**src/rtl/mul_channel_scheduler_pkg.sv**
```systemverilog
// Shared types and helpers for the multiplexed multiplier scheduler.
package mul_channel_scheduler_pkg;

    typedef enum logic [2:0] {
        IDLE,
        LOAD,
        WAIT_LO,
        WAIT_HI,
        STORE,
        DONE
    } state_t;

    typedef struct packed {
        logic               sat;
        logic signed [63:0] val;
    } rs_t;

    // Round half-up, arithmetic shift, clamp to a width_o signed range.
    // 64-bit internals keep the rounding add from wrapping for any product up to 63 bits.
    function automatic rs_t round_sat(input logic signed [63:0] y,
                                      input int unsigned        shift,
                                      input int unsigned        width_o);
        logic signed [63:0] r;
        logic signed [63:0] hi;
        logic signed [63:0] lo;
        rs_t                res;
        r  = (y + (64'sd1 <<< (shift - 1))) >>> shift;
        hi = (64'sd1 <<< (width_o - 1)) - 64'sd1;
        lo = -(64'sd1 <<< (width_o - 1));
        res.sat = (r > hi) || (r < lo);
        res.val = (r > hi) ? hi : ((r < lo) ? lo : r);
        return res;
    endfunction

endpackage

```
**src/rtl/mul_channel_scheduler_round_sat.sv**
```systemverilog
// Registered round/shift/saturate stage for one multiplier product.
module mul_round_sat
    import mul_channel_scheduler_pkg::*;
#(
    parameter int unsigned WIDTH_Y = 32,
    parameter int unsigned SHIFT   = 14,
    parameter int unsigned WIDTH_O = 16
) (
    input  logic               clk_i,
    input  logic               reset_n_i,
    input  logic               en_i,
    input  logic [WIDTH_Y-1:0] y_i,
    output logic [WIDTH_O-1:0] r_o,
    output logic               sat_o
);

    rs_t  res;
    logic unused_hi;

    always_comb res = round_sat(64'(signed'(y_i)), SHIFT, WIDTH_O);

    assign unused_hi = ^res.val[63:WIDTH_O];

    always_ff @(posedge clk_i or negedge reset_n_i) begin
        if (!reset_n_i) begin
            r_o   <= '0;
            sat_o <= 1'b0;
        end else if (en_i) begin
            r_o   <= res.val[WIDTH_O-1:0];
            sat_o <= res.sat;
        end
    end

endmodule

```
**src/rtl/mul_channel_scheduler.sv**
```systemverilog
// Snapshots CHANNELS sample/gain pairs per trigger and runs them through one shared multiplier.
module mul_channel_scheduler
    import mul_channel_scheduler_pkg::*;
#(
    parameter int unsigned CHANNELS = 4,
    parameter int unsigned WIDTH_A  = 16,
    parameter int unsigned WIDTH_B  = 16,
    parameter int unsigned SHIFT    = 14,
    parameter int unsigned WIDTH_O  = 16
) (
    input  logic                          clk_i,
    input  logic                          reset_n_i,
    input  logic                          trigger_i,
    input  logic [CHANNELS*WIDTH_A-1:0]   sample_i,
    input  logic [CHANNELS*WIDTH_B-1:0]   gain_i,
    output logic                          mul_start_o,
    output logic [WIDTH_A-1:0]            mul_A_o,
    output logic [WIDTH_B-1:0]            mul_B_o,
    input  logic [WIDTH_A+WIDTH_B-1:0]    mul_Y_i,
    input  logic                          mul_rdy_i,
    output logic [CHANNELS*WIDTH_O-1:0]   result_o,
    output logic [CHANNELS-1:0]           sat_o,
    output logic                          busy_o,
    output logic                          done_o,
    output logic                          overrun_o
);

    localparam int unsigned CW = (CHANNELS > 1) ? $clog2(CHANNELS) : 1;

    state_t              state_q, state_d;
    logic [CW-1:0]       chan_q;
    logic [WIDTH_A-1:0]  samp_q [CHANNELS];
    logic [WIDTH_B-1:0]  gain_q [CHANNELS];
    logic [WIDTH_O-1:0]  shadow_res_q [CHANNELS];
    logic [CHANNELS-1:0] shadow_sat_q;
    logic [WIDTH_O-1:0]  rs_val;
    logic                rs_sat;
    logic                last_chan;
    logic                capture_y;

    assign last_chan   = (chan_q == CW'(CHANNELS - 1));
    assign capture_y   = (state_q == WAIT_HI) && mul_rdy_i;
    assign mul_start_o = (state_q == LOAD);
    assign busy_o      = (state_q != IDLE) && (state_q != DONE);
    assign done_o      = (state_q == DONE);
    assign mul_A_o     = samp_q[chan_q];
    assign mul_B_o     = gain_q[chan_q];

    always_comb begin
        state_d = state_q;
        unique case (state_q)
            IDLE:    if (trigger_i) state_d = LOAD;
            LOAD:    state_d = WAIT_LO;
            WAIT_LO: if (!mul_rdy_i) state_d = WAIT_HI;
            WAIT_HI: if (mul_rdy_i) state_d = STORE;
            STORE:   state_d = last_chan ? DONE : LOAD;
            DONE:    state_d = IDLE;
            default: state_d = IDLE;
        endcase
    end

    mul_round_sat #(
        .WIDTH_Y (WIDTH_A + WIDTH_B),
        .SHIFT   (SHIFT),
        .WIDTH_O (WIDTH_O)
    ) u_round_sat (
        .clk_i     (clk_i),
        .reset_n_i (reset_n_i),
        .en_i      (capture_y),
        .y_i       (mul_Y_i),
        .r_o       (rs_val),
        .sat_o     (rs_sat)
    );

    always_ff @(posedge clk_i or negedge reset_n_i) begin
        if (!reset_n_i) begin
            state_q      <= IDLE;
            chan_q       <= '0;
            shadow_sat_q <= '0;
            result_o     <= '0;
            sat_o        <= '0;
            overrun_o    <= 1'b0;
            for (int unsigned k = 0; k < CHANNELS; k++) begin
                samp_q[k]       <= '0;
                gain_q[k]       <= '0;
                shadow_res_q[k] <= '0;
            end
        end else begin
            state_q   <= state_d;
            overrun_o <= trigger_i && (state_q != IDLE);
            if (state_q == IDLE && trigger_i) begin
                chan_q <= '0;
                for (int unsigned k = 0; k < CHANNELS; k++) begin
                    samp_q[k] <= sample_i[k*WIDTH_A +: WIDTH_A];
                    gain_q[k] <= gain_i[k*WIDTH_B +: WIDTH_B];
                end
            end
            if (state_q == STORE) begin
                shadow_res_q[chan_q] <= rs_val;
                shadow_sat_q[chan_q] <= rs_sat;
                // Publish on entry to DONE, bypassing the last channel, so outputs are valid with done_o.
                if (last_chan) begin
                    for (int unsigned k = 0; k < CHANNELS; k++) begin
                        result_o[k*WIDTH_O +: WIDTH_O] <= (CW'(k) == chan_q) ? rs_val : shadow_res_q[k];
                        sat_o[k] <= (CW'(k) == chan_q) ? rs_sat : shadow_sat_q[k];
                    end
                end else begin
                    chan_q <= chan_q + CW'(1);
                end
            end
        end
    end

endmodule

```
**config.mk**
```make
export PLATFORM = ihp-sg13g2
export DESIGN_NAME = mul_channel_scheduler
export DESIGN_NICKNAME = d
export VERILOG_FILES = /design/src/rtl/mul_channel_scheduler_pkg.sv /design/src/rtl/mul_channel_scheduler_round_sat.sv /design/src/rtl/mul_channel_scheduler.sv
export SDC_FILE = /design/constraint.sdc
export NUM_CORES = 1
export LEC_CHECK = 0
export BUFFER_PORTS_ARGS = -buffer_cell sg13g2_buf_2
export CORE_ASPECT_RATIO = 1.2
export CORE_UTILIZATION = 55
export CTS_BUF_LIST = sg13g2_buf_8
export DETAILED_ROUTE_END_ITERATION = 8
export GPL_ROUTABILITY_DRIVEN = 0
export HOLD_SLACK_MARGIN = 0.03
export MAX_ROUTING_LAYER = Metal4
export PLACE_DENSITY = 0.92
export SYNTH_ARGS = -nofsm -noshare
export SYNTH_HDL_FRONTEND = slang
export SYNTH_SLANG_ARGS = --single-unit
```
**constraint.sdc**
```tcl
create_clock -name clk_i -period 1.7 [get_ports clk_i]
set_clock_uncertainty 0.1 [all_clocks]
set_input_delay 0.255 -clock clk_i [delete_from_list [all_inputs] [get_ports clk_i]]
set_output_delay 0.255 -clock clk_i [all_outputs]
set_load 0.005 [all_outputs]
```
==> results of run 1 <==
-- synthesized netlist by cell type (all sizes together) --
master  instances  area (um^2)
a21o            3        38.10
a21oi           3        27.22
a221oi          4        58.06
a22oi           3        32.55
and2            2        18.14
and3            1        12.70
and4            2        29.03
buf            53        448.2
dfrbpq        270        13230
inv            15        81.65
mux2          239         4336
mux4           32         1219
nand2          35        254.0
nand2b          1        9.072
nand3           6        54.43
nand4           7        76.20
nor2            4        32.66
nor2b           1        9.072
nor3           18        170.6
nor4            7        87.09
o21ai          29        263.1
or2             1        9.072
or3             1        12.70
xnor2           7        101.6
xor2            4        58.06
-- placed cells by master, fill, tap and decap left out, drive strengths merged, types with 5 or more instances in the layout --
| master | n |
|---|---|
| nand4 | 7 |
| xnor2 | 7 |
| nand3 | 6 |
| mux2 | 239 |
| mux4 | 32 |
| nor3 | 18 |
| dlygate4sd3 | 5 |
| dfrbpq | 270 |
| inv | 16 |
| o21ai | 29 |
| buf | 430 |
| nor4 | 7 |
| nand2 | 35 |
-- sequential cells by signal (all words and copies together), names as in the netlist --
register,count
gain_q,64
result_o,64
samp_q,64
shadow_res_q,48
u_round_sat.r_o,16
sat_o,4
shadow_sat_q,3
state_q,3
chan_q,2
overrun_o,1
u_round_sat.sat_o,1
-- routing by layer --
| layer | wire [um] | part of all wire (%) |
|---|---|---|
| Metal5 | 0 | 0 |
| Metal4 | 672 | 1.7 |
| Metal3 | 18060 | 46 |
| Metal2 | 20790 | 53 |
-- critical path: cells and delay by family, from the launching register on --
family	cells	cell delay, ps
buffers and inverters	3	540
multiplexers	1	220
flip-flops	1	230
-- area by class of cell --
cell class / count / area, um^2 / share of cell area [%]
inverters: 15 / 81.65 / 0.3281
multi-input cells: 410 / 6909 / 27.76
clock inverters: 1 / 7.258 / 0.02916
flip-flops and latches: 270 / 13230 / 53.15
repair buffers: 386 / 3505 / 14.09
clock buffers: 49 / 1156 / 4.644
-- report_power, final --
group          internal [mW]  switching, mW
clock network           2.12           1.50
registers               11.6          0.919
logic                   2.48           1.43
-- metrics by stage --
stage | utilization, % | power (mW) | instances | worst slack (ps) | hold WS (ps)
2_1_floorplan | - | 14.83 | 748 | 319.3 | 162.3
3_3_place_gp | 64.32 | 16.25 | 1076 | 135.9 | 176.5
3_5_place_dp | 64.32 | 16.45 | 1076 | 71.93 | 183.7
4_1_cts | 67.58 | 20.08 | 1128 | 14.01 | 43.33
5_1_grt | 67.77 | 20.76 | 1131 | -1.192 | 32.38
6_report | 67.77 | 20.06 | 1131 | 80.21 | 64.44
-- kinds of logic (layout without fill, tap and decap cells) --
group	Yosys count	count (layout)	synth area share, %
compound gates	42	42	2.028
flops	270	270	64.00
buf+inv	68	451	2.564
mux	271	271	26.88
simple gates	86	86	3.749
xor+xnor	11	11	0.7726
-- final timing paths --
| path | startpoint | end | slack (ps) | depth (start not counted) |
|---|---|---|---|---|
| worst max-delay path | chan_q[0]$_DFF_PN0_ | mul_A_o[3] | 80 | 4 |
| worst min-delay path | sample_i[26] | samp_q[42]$_DFFE_PN0P_ | 60 | 2 |
| worst max register to register | state_q[1]$_DFFE_PN0P_ | samp_q[26]$_DFFE_PN0P_ | 190 | 5 |
| worst min register to register | shadow_res_q[36]$_DFFE_PN0P_ | shadow_res_q[36]$_DFFE_PN0P_ | 190 | 2 |
| max in group asynchronous | reset_n_i | result_o[58]$_DFFE_PN0P_ | 780 | 4 |
| min in group asynchronous | reset_n_i | gain_q[34]$_DFFE_PN0P_ | 250 | 2 |
-- timing repair --
item / 4_1_cts / 5_1_grt
resized for setup: 0 / 5
hold buffers: 2 / 3
endpoints found under the hold margin: 2 / 3
setup endpoints to repair: 0 / 20
==> flow_summary_export.csv, run 1 <==
group,metric,value,unit
final_layout,n_antenna_cell,0,
grt,grtUsageTotal,13.61,%
clock_tree,cts_buffers,43,
final_layout,fillers,1474,
floorplanning,ios,268,
route,dr.pass1.iters,4,
timing,drv_slew,0,
grt,top_usage_layer,"Metal2",
place,dp.final_hpwl,31.52,mm
worst_hold_path,hold_class,"in2reg",
timing,tns,0,ps
worst_setup_path,cp_common_cell,"buf_2",
synth,yosysWarnings,1,
worst_setup_path,path_class,"reg2out",
final_layout,syn_to_final_growth,20.42,%
grt,grtUsagemetal2,24.10,%
worst_setup_path,path_cells,"buf_2 -> buf_1 -> mux4_1 -> buf_2",
worst_setup_path,cp.required,1340,ps
place,placed_cell_area,23620,um^2
synth,ys_seq_area_share,64.00,%
synth,syn_inst,748,
clock_tree,insertion_delay,280,ps
clock_tree,htree_levels,3,
timing,worstMarginPinSlew,331.0,ps
timing,drv_fanout,0,
route,drt_wl_total,39.53,mm
worst_setup_path,end_kind,"primary output",
grt,overflow,0,
clock_tree,clockRootBuffer,"buf_8",
worst_setup_path,startpoint_type,"flop",
timing,setup_viol,0,
pwr,p_leak,958.9,nW
final_layout,drive_gt1_share,30.42,%
floorplanning,die_y,247.3,um
timing,fin_crit,1620,ps
route,drc,0,
clock_tree,cts.clk_slew.worst_paths,30,ps
timing,slew_headroom,86.80,%
worst_setup_path,cp_max_fo,8,
worst_setup_path,arrival,1260,ps
clock_tree,cts_setup_buffers,0,
grt,grt_pass1_vias,7830,
clock_tree,cts_tree,"done",
final_layout,final_area,24890,um^2
final_layout,fin_nets,1290,
pwr,power_density,806.1,nW/um^2
timing,hold_viol,0,
floorplanning,initial_core_util,56.27,%
grt,grt_use_metal3,16.05,%
route,first_iter_violations,351,
synth,ys_ff_latch,270,
clock_tree,clock_path_buffers,3,
flow_run,cap_violations,0,
route,vias,7143,
worst_setup_path,slowest_delay,270,ps
run_status,status,"completed",
timing,fmax,617.4,MHz
pwr,vdd_drop_max,9.256,mV
floorplanning,coreArea,36720,um^2
grt,grt_pass1_wl,59.42,mm
synth,syn_nets,912,
grt,grt_max_degree,9,
route,routed_via_density,6.316,
grt,antenna_found_initial,0,
route,ant_nets,0,
floorplanning,fp.dieW,212.0,um
floorplanning,rows,55,
synth,synth_area,20670,um^2
grt,metal4_usage,0.01671,%
clock_tree,numClockSinks,270,
synth,avgSynthCellArea,27.63,um^2
worst_setup_path,worst_path_max_delay_cell,"buf_1",
floorplanning,tap_cells,0,
route,wl_per_cell,34.95,um
floorplanning,die_area,52420,um^2
timing,fin_crit_sh,95.28,%
place,portBuffers,254,
synth,ys_types,30,
Power figures use the tool's default switching activity.
==> run 2, diff against run 1 <==
--- a/config.mk
+++ b/config.mk
@@ -16,4 +16,5 @@
 export PLACE_DENSITY = 0.92
 export SYNTH_ARGS = -nofsm -noshare
 export SYNTH_HDL_FRONTEND = slang
+export SYNTH_HIERARCHICAL = 1
 export SYNTH_SLANG_ARGS = --single-unit
==> run 2 against run 1 <==
  * Combinational power is 5% higher
  * Flip-flop and latch count stayed put
  * Via count is 3.6% higher
  * Sequential power hardly changed
  * Critical endpoint is now mul_A_o[14]
  * Clock power hardly changed
==> flow_summary_export.csv, run 2 <==
group,metric,value,unit
place,dp.cells,1090,
clock_tree,cts_tree,"done",
clock_tree,htree_levels,3,
synth,ys_seq_area_share,62.18,%
floorplanning,coreArea,37900,um^2
synth,synth_commonest_cells,"dfrbpq_1, mux2_1, mux4_1",
pwr,p_leak,1012,nW
floorplanning,initial_core_util,56.13,%
timing,fin_crit,1631,ps
synth,ys_types,33,
place,dp.final_hpwl,31.79,mm
clock_tree,cts.clk_slew.worst_paths,30,ps
worst_setup_path,cp.required,1340,ps
synth,synth.largest_area_cell,"dfrbpq_1",
grt,grt_pass1_wl,59.87,mm
synth,avgSynthCellArea,27.99,um^2
timing,drv_slew,0,
route,routed_via_density,6.472,
clock_tree,clock_path_buffers,3,
worst_setup_path,r2r-start,"state_q[0]$_DFFE_PN0P_",
clock_tree,cts_buffers,43,
final_layout,fin_cells,1143,
floorplanning,tap_cells,0,
final_layout,fin_nets,1302,
flow_run,cap_violations,0,
synth,synth.area.top_cells,"dfrbpq_1, mux2_1, mux4_1, buf_8, o21ai_1",
grt,grt_pass1_vias,7981,
route,first_iter_violations,391,
pwr,power_density,808.7,nW/um^2
clock_tree,clockRootBuffer,"buf_8",
floorplanning,ios,268,
synth,ys_ff_latch,270,
timing,rsz0062_at_grt,"yes",
route,ant_nets,0,
worst_hold_path,hold_class,"in2reg",
synth,syn_nets,924,
final_layout,mostFrequentLayoutCell,"buf_2",
final_layout,reg.largest.list,"gain_q x64, result_o x64, samp_q x64",
synth,synth_area,21270,um^2
final_layout,most-common-layout-cells,"buf_2, dfrbpq_1, mux2_1, buf_1, buf_8",
timing,setup_viol,0,
timing,slew_headroom,85.71,%
synth,yosysMostFrequentCell,"dfrbpq_1",
worst_setup_path,r2r_end,"samp_q[3]$_DFFE_PN0P_",
place,portBuffers,254,
route,drc,0,
route,dr.pass1.iters,5,
clock_tree,cts_setup_buffers,0,
clock_tree,numClockSinks,270,
grt,grt_max_degree,9,
synth,synth_top_area_share,62.18,%
worst_hold_path,min_to,"gain_q[58]$_DFFE_PN0P_",
route,vias,7398,
worst_setup_path,arrival,1280,ps
floorplanning,die_area,53730,um^2
worst_hold_path,hold_path_startpoint,"gain_i[10]",
timing,drv_fanout,0,
grt,antenna_found_initial,0,
final_layout,n_antenna_cell,0,
worst_setup_path,startpoint_type,"flop",
final_layout,syn_to_final_growth,18.18,%
synth,yosysWarnings,4,
timing,hold_viol,0,
floorplanning,fp.dieW,214.5,um
final_layout,drive_gt1_share,31.32,%
timing,worstMarginPinSlew,358.4,ps
timing,fin_crit_sh,95.96,%
floorplanning,rows,56,
route,drt_wl_total,40.01,mm
clock_tree,insertion_delay,280,ps
worst_setup_path,rrSetupSlack,260,ps
synth,syn_inst,760,
worst_hold_path,hold_depth,2,
worst_setup_path,cp_max_fo,7,
worst_setup_path,end_kind,"primary output",
worst_setup_path,ff2ff_path_depth,5,
worst_setup_path,path_class,"reg2out",
route,wl_per_cell,35.00,um
floorplanning,die_y,250.4,um
synth,synth_ff_type,"dfrbpq_1",
timing,fmax,613.0,MHz
grt,overflow,0,
pwr,vdd_drop_max,7.802,mV
pwr,finalPower,20.33,mW
final_layout,fillers,1586,
grt,grtUsageTotal,13.37,%
run_status,status,"completed",
-- run 2: cell types whose count changed in the layout (fill, tap and decap cells not counted), moves of 4 or more --
cell     previous run  this run
nand2_1            35        20
xnor2_1             7        11
nor2_1              3        12
a21oi_1             3        10
nor3_1             17         6
buf_2             277       285
a22oi_1             3         8
buf_1              90        79
mux2_1            239       249
inv_1              15        19
-- run 2: how the worst max path moves through the flow --
stage                                 startpoint  cells after the start  slack, ps                              end
final                        chan_q[1]$_DFF_PN0_                      4         70                      mul_A_o[14]
after global routing         chan_q[1]$_DFF_PN0_                      4        -30                      mul_A_o[14]
after CTS                    chan_q[1]$_DFF_PN0_                      4         30                      mul_A_o[14]
after detailed placement             mul_Y_i[15]                      8         60   u_round_sat/r_o[7]$_DFFE_PN0P_
after global placement               mul_Y_i[15]                      8        140  u_round_sat/r_o[12]$_DFFE_PN0P_
after floorplan           state_q[2]$_DFFE_PN0P_                      7        310  u_round_sat/r_o[11]$_DFFE_PN0P_
-- run 2: cells by family after synthesis --
logic type | Yosys count | synth area share, %
DFF | 270 | 62.18
and+or+nand+nor | 75 | 3.224
buffers and inverters | 69 | 4.307
xor gates and xnor gates | 15 | 1.024
muxes | 281 | 26.97
AOI/OAI and AO/OA | 50 | 2.293
-- run 2: layout make-up --
type                            instances  area, um^2  share of cell area, %
Multi-Input combinational cell        421        7132                  28.37
Inverter                               19       103.4                 0.4114
Timing Repair Buffer                  383        3513                  13.97
Sequential cell                       270       13230                  52.62
Clock buffer                           49        1156                  4.598
Clock inverter                          1       7.258                0.02887
-- run 2: stage by stage --
step / setup WS, ps / instance area (um^2) / hold WS (ps) / TNS, ps / util [%]
floorplan: 307.4 / 21270 / 197.4 / 0 / -
global placement: 140.8 / 23900 / 204.1 / 0 / 63.06
detailed placement: 58.15 / 23900 / 206.2 / 0 / 63.06
CTS: 29.75 / 25100 / 34.24 / 0 / 66.23
global route: -29.26 / 25140 / 30.43 / -100.7 / 66.33
finish: 68.63 / 25140 / 62.09 / 0 / 66.33
-- run 2: layer usage --
| metal | wire length (um) | part of all wire [%] | up-vias | GRT usage, % |
|---|---|---|---|---|
| Metal2 | 22040 | 55 | 3464 | 25.34 |
| Metal5 | 0 | 0 | - | - |
| Metal4 | 1455 | 3.6 | 0 | 0.3922 |
| Metal3 | 16510 | 41 | 158 | 14.17 |
| Metal1 | - | - | 3776 | - |
-- run 2: worst max-delay path, cell delays in order (launching register included) --
cell and delay, ps:
dfrbpq_1 270, buf_4 200, buf_1 180, mux4_1 260
buf_2 90
-- run 2: report_power, final --
| group | total, mW | internal, mW | switching, mW |
|---|---|---|---|
| clock | 3.64 | 2.12 | 1.52 |
| combinational | 4.10 | 2.65 | 1.45 |
| sequential | 12.6 | 11.7 | 0.930 |
| total | 20.3 | 16.4 | 3.90 |
-- run 2: repair_timing --
action / CTS / global route
setup endpoints to repair: 20 / 8
hold endpoints to repair: 1 / 2
resized for setup: 5 / 2
hold buffers: 1 / 2
==> run 3, diff against run 2 <==
--- a/config.mk
+++ b/config.mk
@@ -6,7 +6,6 @@
 export NUM_CORES = 1
 export LEC_CHECK = 0
 export BUFFER_PORTS_ARGS = -buffer_cell sg13g2_buf_2
-export CORE_ASPECT_RATIO = 1.2
 export CORE_UTILIZATION = 55
 export CTS_BUF_LIST = sg13g2_buf_8
 export DETAILED_ROUTE_END_ITERATION = 8
==> run 3 against run 2 <==
  * Global-route usage is 0.094 points higher
  * Die area is 0.11% lower
  * Cell count up 0.61%
  * Critical path depth unchanged
  * Register-to-register slack got worse by 70 ps
  * Combinational power rose by 1%
  * Non-clock buffer count is 6 higher
  * Hold slack better by 0.76 ps
  * Final area up 0.27%
==> flow_summary_export.csv, run 3 (synthesized netlist as in run 2, its figures left out) <==
group,metric,value,unit
place,placed_cell_area,23900,um^2
route,routed_via_density,6.365,
timing,drv_fanout,0,
pwr,switching_share,19.23,%
floorplanning,fp.dieW,231.7,um
pwr,power.net_switching,3.915,mW
route,wl_metal2,22.83,mm
worst_setup_path,cp.required,1340,ps
worst_setup_path,end_kind,"primary output",
final_layout,mostFrequentLayoutCell,"buf_2",
worst_hold_path,hold_path_startpoint,"trigger_i",
grt,antenna_found_initial,0,
route,first_iter_violations,413,
timing,fin_crit,1604,ps
route,drt_wl_total,40.44,mm
grt,overflow,0,
worst_setup_path,r2r-start,"state_q[1]$_DFFE_PN0P_",
worst_setup_path,path_buf_inv,3,
worst_setup_path,cp_max_fo,6,
place,portBuffers,254,
worst_setup_path,r2r_end,"samp_q[23]$_DFFE_PN0P_",
clock_tree,cts.clk_slew.worst_paths,30,ps
final_layout,fin_nets,1308,
floorplanning,rows,51,
pwr,clockPowerShare,18.0,%
worst_setup_path,rrSetupSlack,190,ps
worst_setup_path,crit_path_end,"mul_B_o[13]",
timing,hold_viol,0,
worst_setup_path,startpoint_type,"flop",
final_layout,final_area,25210,um^2
route,wl_metal3,16.76,mm
grt,grt_pass1_vias,8006,
route,ant_nets,0,
worst_setup_path,arrival,1250,ps
timing,slew_headroom,85.32,%
clock_tree,insertion_delay,280,ps
clock_tree,clock_path_buffers,3,
worst_setup_path,ff2ff_path_depth,5,
timing,rsz0062_at_grt,"no",
worst_hold_path,hold_depth,2,
timing,tns,0,ps
clock_tree,htree_levels,3,
final_layout,syn_to_final_growth,18.50,%
worst_setup_path,crit_path_start,"chan_q[1]$_DFF_PN0_",
grt,grtUsageTotal,13.47,%
worst_setup_path,slowest_delay,280,ps
route,wl_per_cell,35.17,um
worst_setup_path,cp_common_cell,"buf_2",
clock_tree,clockRootBuffer,"buf_8",
flow_run,cap_violations,0,
route,drc,0,
floorplanning,ios,268,
final_layout,reg.largest.list,"gain_q x64, result_o x64, samp_q x64",
final_layout,fillers,1575,
timing,fmax,623.3,MHz
timing,setup_viol,0,
pwr,power_density,807.5,nW/um^2
floorplanning,tap_cells,0,
route,dr.pass1.iters,4,
pwr,finalPower,20.36,mW
floorplanning,die_area,53670,um^2
floorplanning,die_y,231.7,um
timing,fin_crit_sh,94.37,%
route,wl_metal4,844,um
run_status,status,"completed",
place,dp.final_hpwl,31.56,mm
worst_setup_path,path_class,"reg2out",
worst_setup_path,worst_path_max_delay_cell,"mux4_1",
floorplanning,coreArea,37850,um^2
pwr,p_seq_share,61.6,%
final_layout,n_antenna_cell,0,
clock_tree,numClockSinks,270,
worst_setup_path,cp_num_cells,4,
grt,grt_max_degree,9,
final_layout,drive_gt1_share,30.52,%
worst_setup_path,path_cells,"buf_2 -> buf_4 -> mux4_1 -> buf_2",
clock_tree,cts_tree,"done",
pwr,p_leak,1003,nW
route,vias,7320,
floorplanning,initial_core_util,56.21,%
pwr,combPwrFrac,20.4,%
worst_setup_path,crit_family,"buffers and inverters",
clock_tree,cts_setup_buffers,0,
timing,worstMarginPinSlew,368.2,ps
pwr,vdd_drop_max,8.110,mV
pwr,intPower,16.44,mW
timing,drv_slew,0,
final_layout,most-common-layout-cells,"buf_2, dfrbpq_1, mux2_1, buf_1, buf_8",
clock_tree,cts_buffers,43,
worst_hold_path,hold_class,"in2reg",
grt,grt_pass1_wl,60.62,mm
## run 3: cell types whose count changed in the layout (fill, tap and decap cells not counted), sizes merged
cell	before	now
buf	429	432
dlygate4sd3	3	6
inv	20	21
## run 3: metal layers
layer   part of all wire [%]  vias up  GRT usage, %
Metal4                   2.1        0       0.02432
Metal3                    41      125         14.32
Metal1                     -     3780             -
Metal2                    56     3415         25.81
Metal5                     0        -             -
## run 3: repair_timing
item,4_1_cts,5_1_grt
hold endpoints to repair,1,5
resized for setup,3,8
hold buffers,1,5
gates cloned,0,0
setup endpoints to repair,13,25
pin swaps,0,0
## run 3: power by group through the flow
stage | logic [mW] | clock network [mW] | registers [mW]
final | 4.14 | 3.67 | 12.5
after global routing | 4.44 | 3.94 | 12.7
after CTS | 4.14 | 3.71 | 12.6
after detailed placement | 4.09 | 0 | 12.7
after global placement | 3.99 | 0 | 12.6
after floorplan | 2.98 | 0 | 12.2
## run 3: worst min path at each step
stage / to / slack, ps
after detailed placement: result_o[12]$_DFFE_PN0P_ / 210
after CTS: gain_q[53]$_DFFE_PN0P_ / 40
after floorplan: u_round_sat/r_o[5]$_DFFE_PN0P_ / 200
final: overrun_o$_DFF_PN0_ / 60
after global routing: gain_q[36]$_DFFE_PN0P_ / 30
after global placement: result_o[44]$_DFFE_PN0P_ / 210
## run 3: cell type report
type / count / area (um^2) / area share, %
Inverter: 19 / 103.4 / 0.4103
Sequential cell: 270 / 13230 / 52.47
Multi-Input combinational cell: 421 / 7129 / 28.28
Clock buffer: 49 / 1156 / 4.585
Timing Repair Buffer: 389 / 3582 / 14.21
Clock inverter: 2 / 10.89 / 0.04319
## run 3: metrics by stage
stage | setup slack (ps) | cells | utilization, % | hold slack [ps]
after global placement | 203.5 | 1093 | 63.16 | 206.2
after CTS | 10.58 | 1145 | 66.31 | 39.82
final | 95.74 | 1150 | 66.60 | 62.85
after floorplan | 307.4 | 760 | - | 197.4
after global routing | 0.8669 | 1150 | 66.60 | 30.15
after detailed placement | 176.7 | 1093 | 63.16 | 205.8
## run 3: worst register-to-register path: cells and delay by family (launching register included)
family / cells / stage delay [ps]
buffers and inverters: 2 / 380
and+or+nand+nor: 2 / 470
DFF: 1 / 240
muxes: 1 / 190
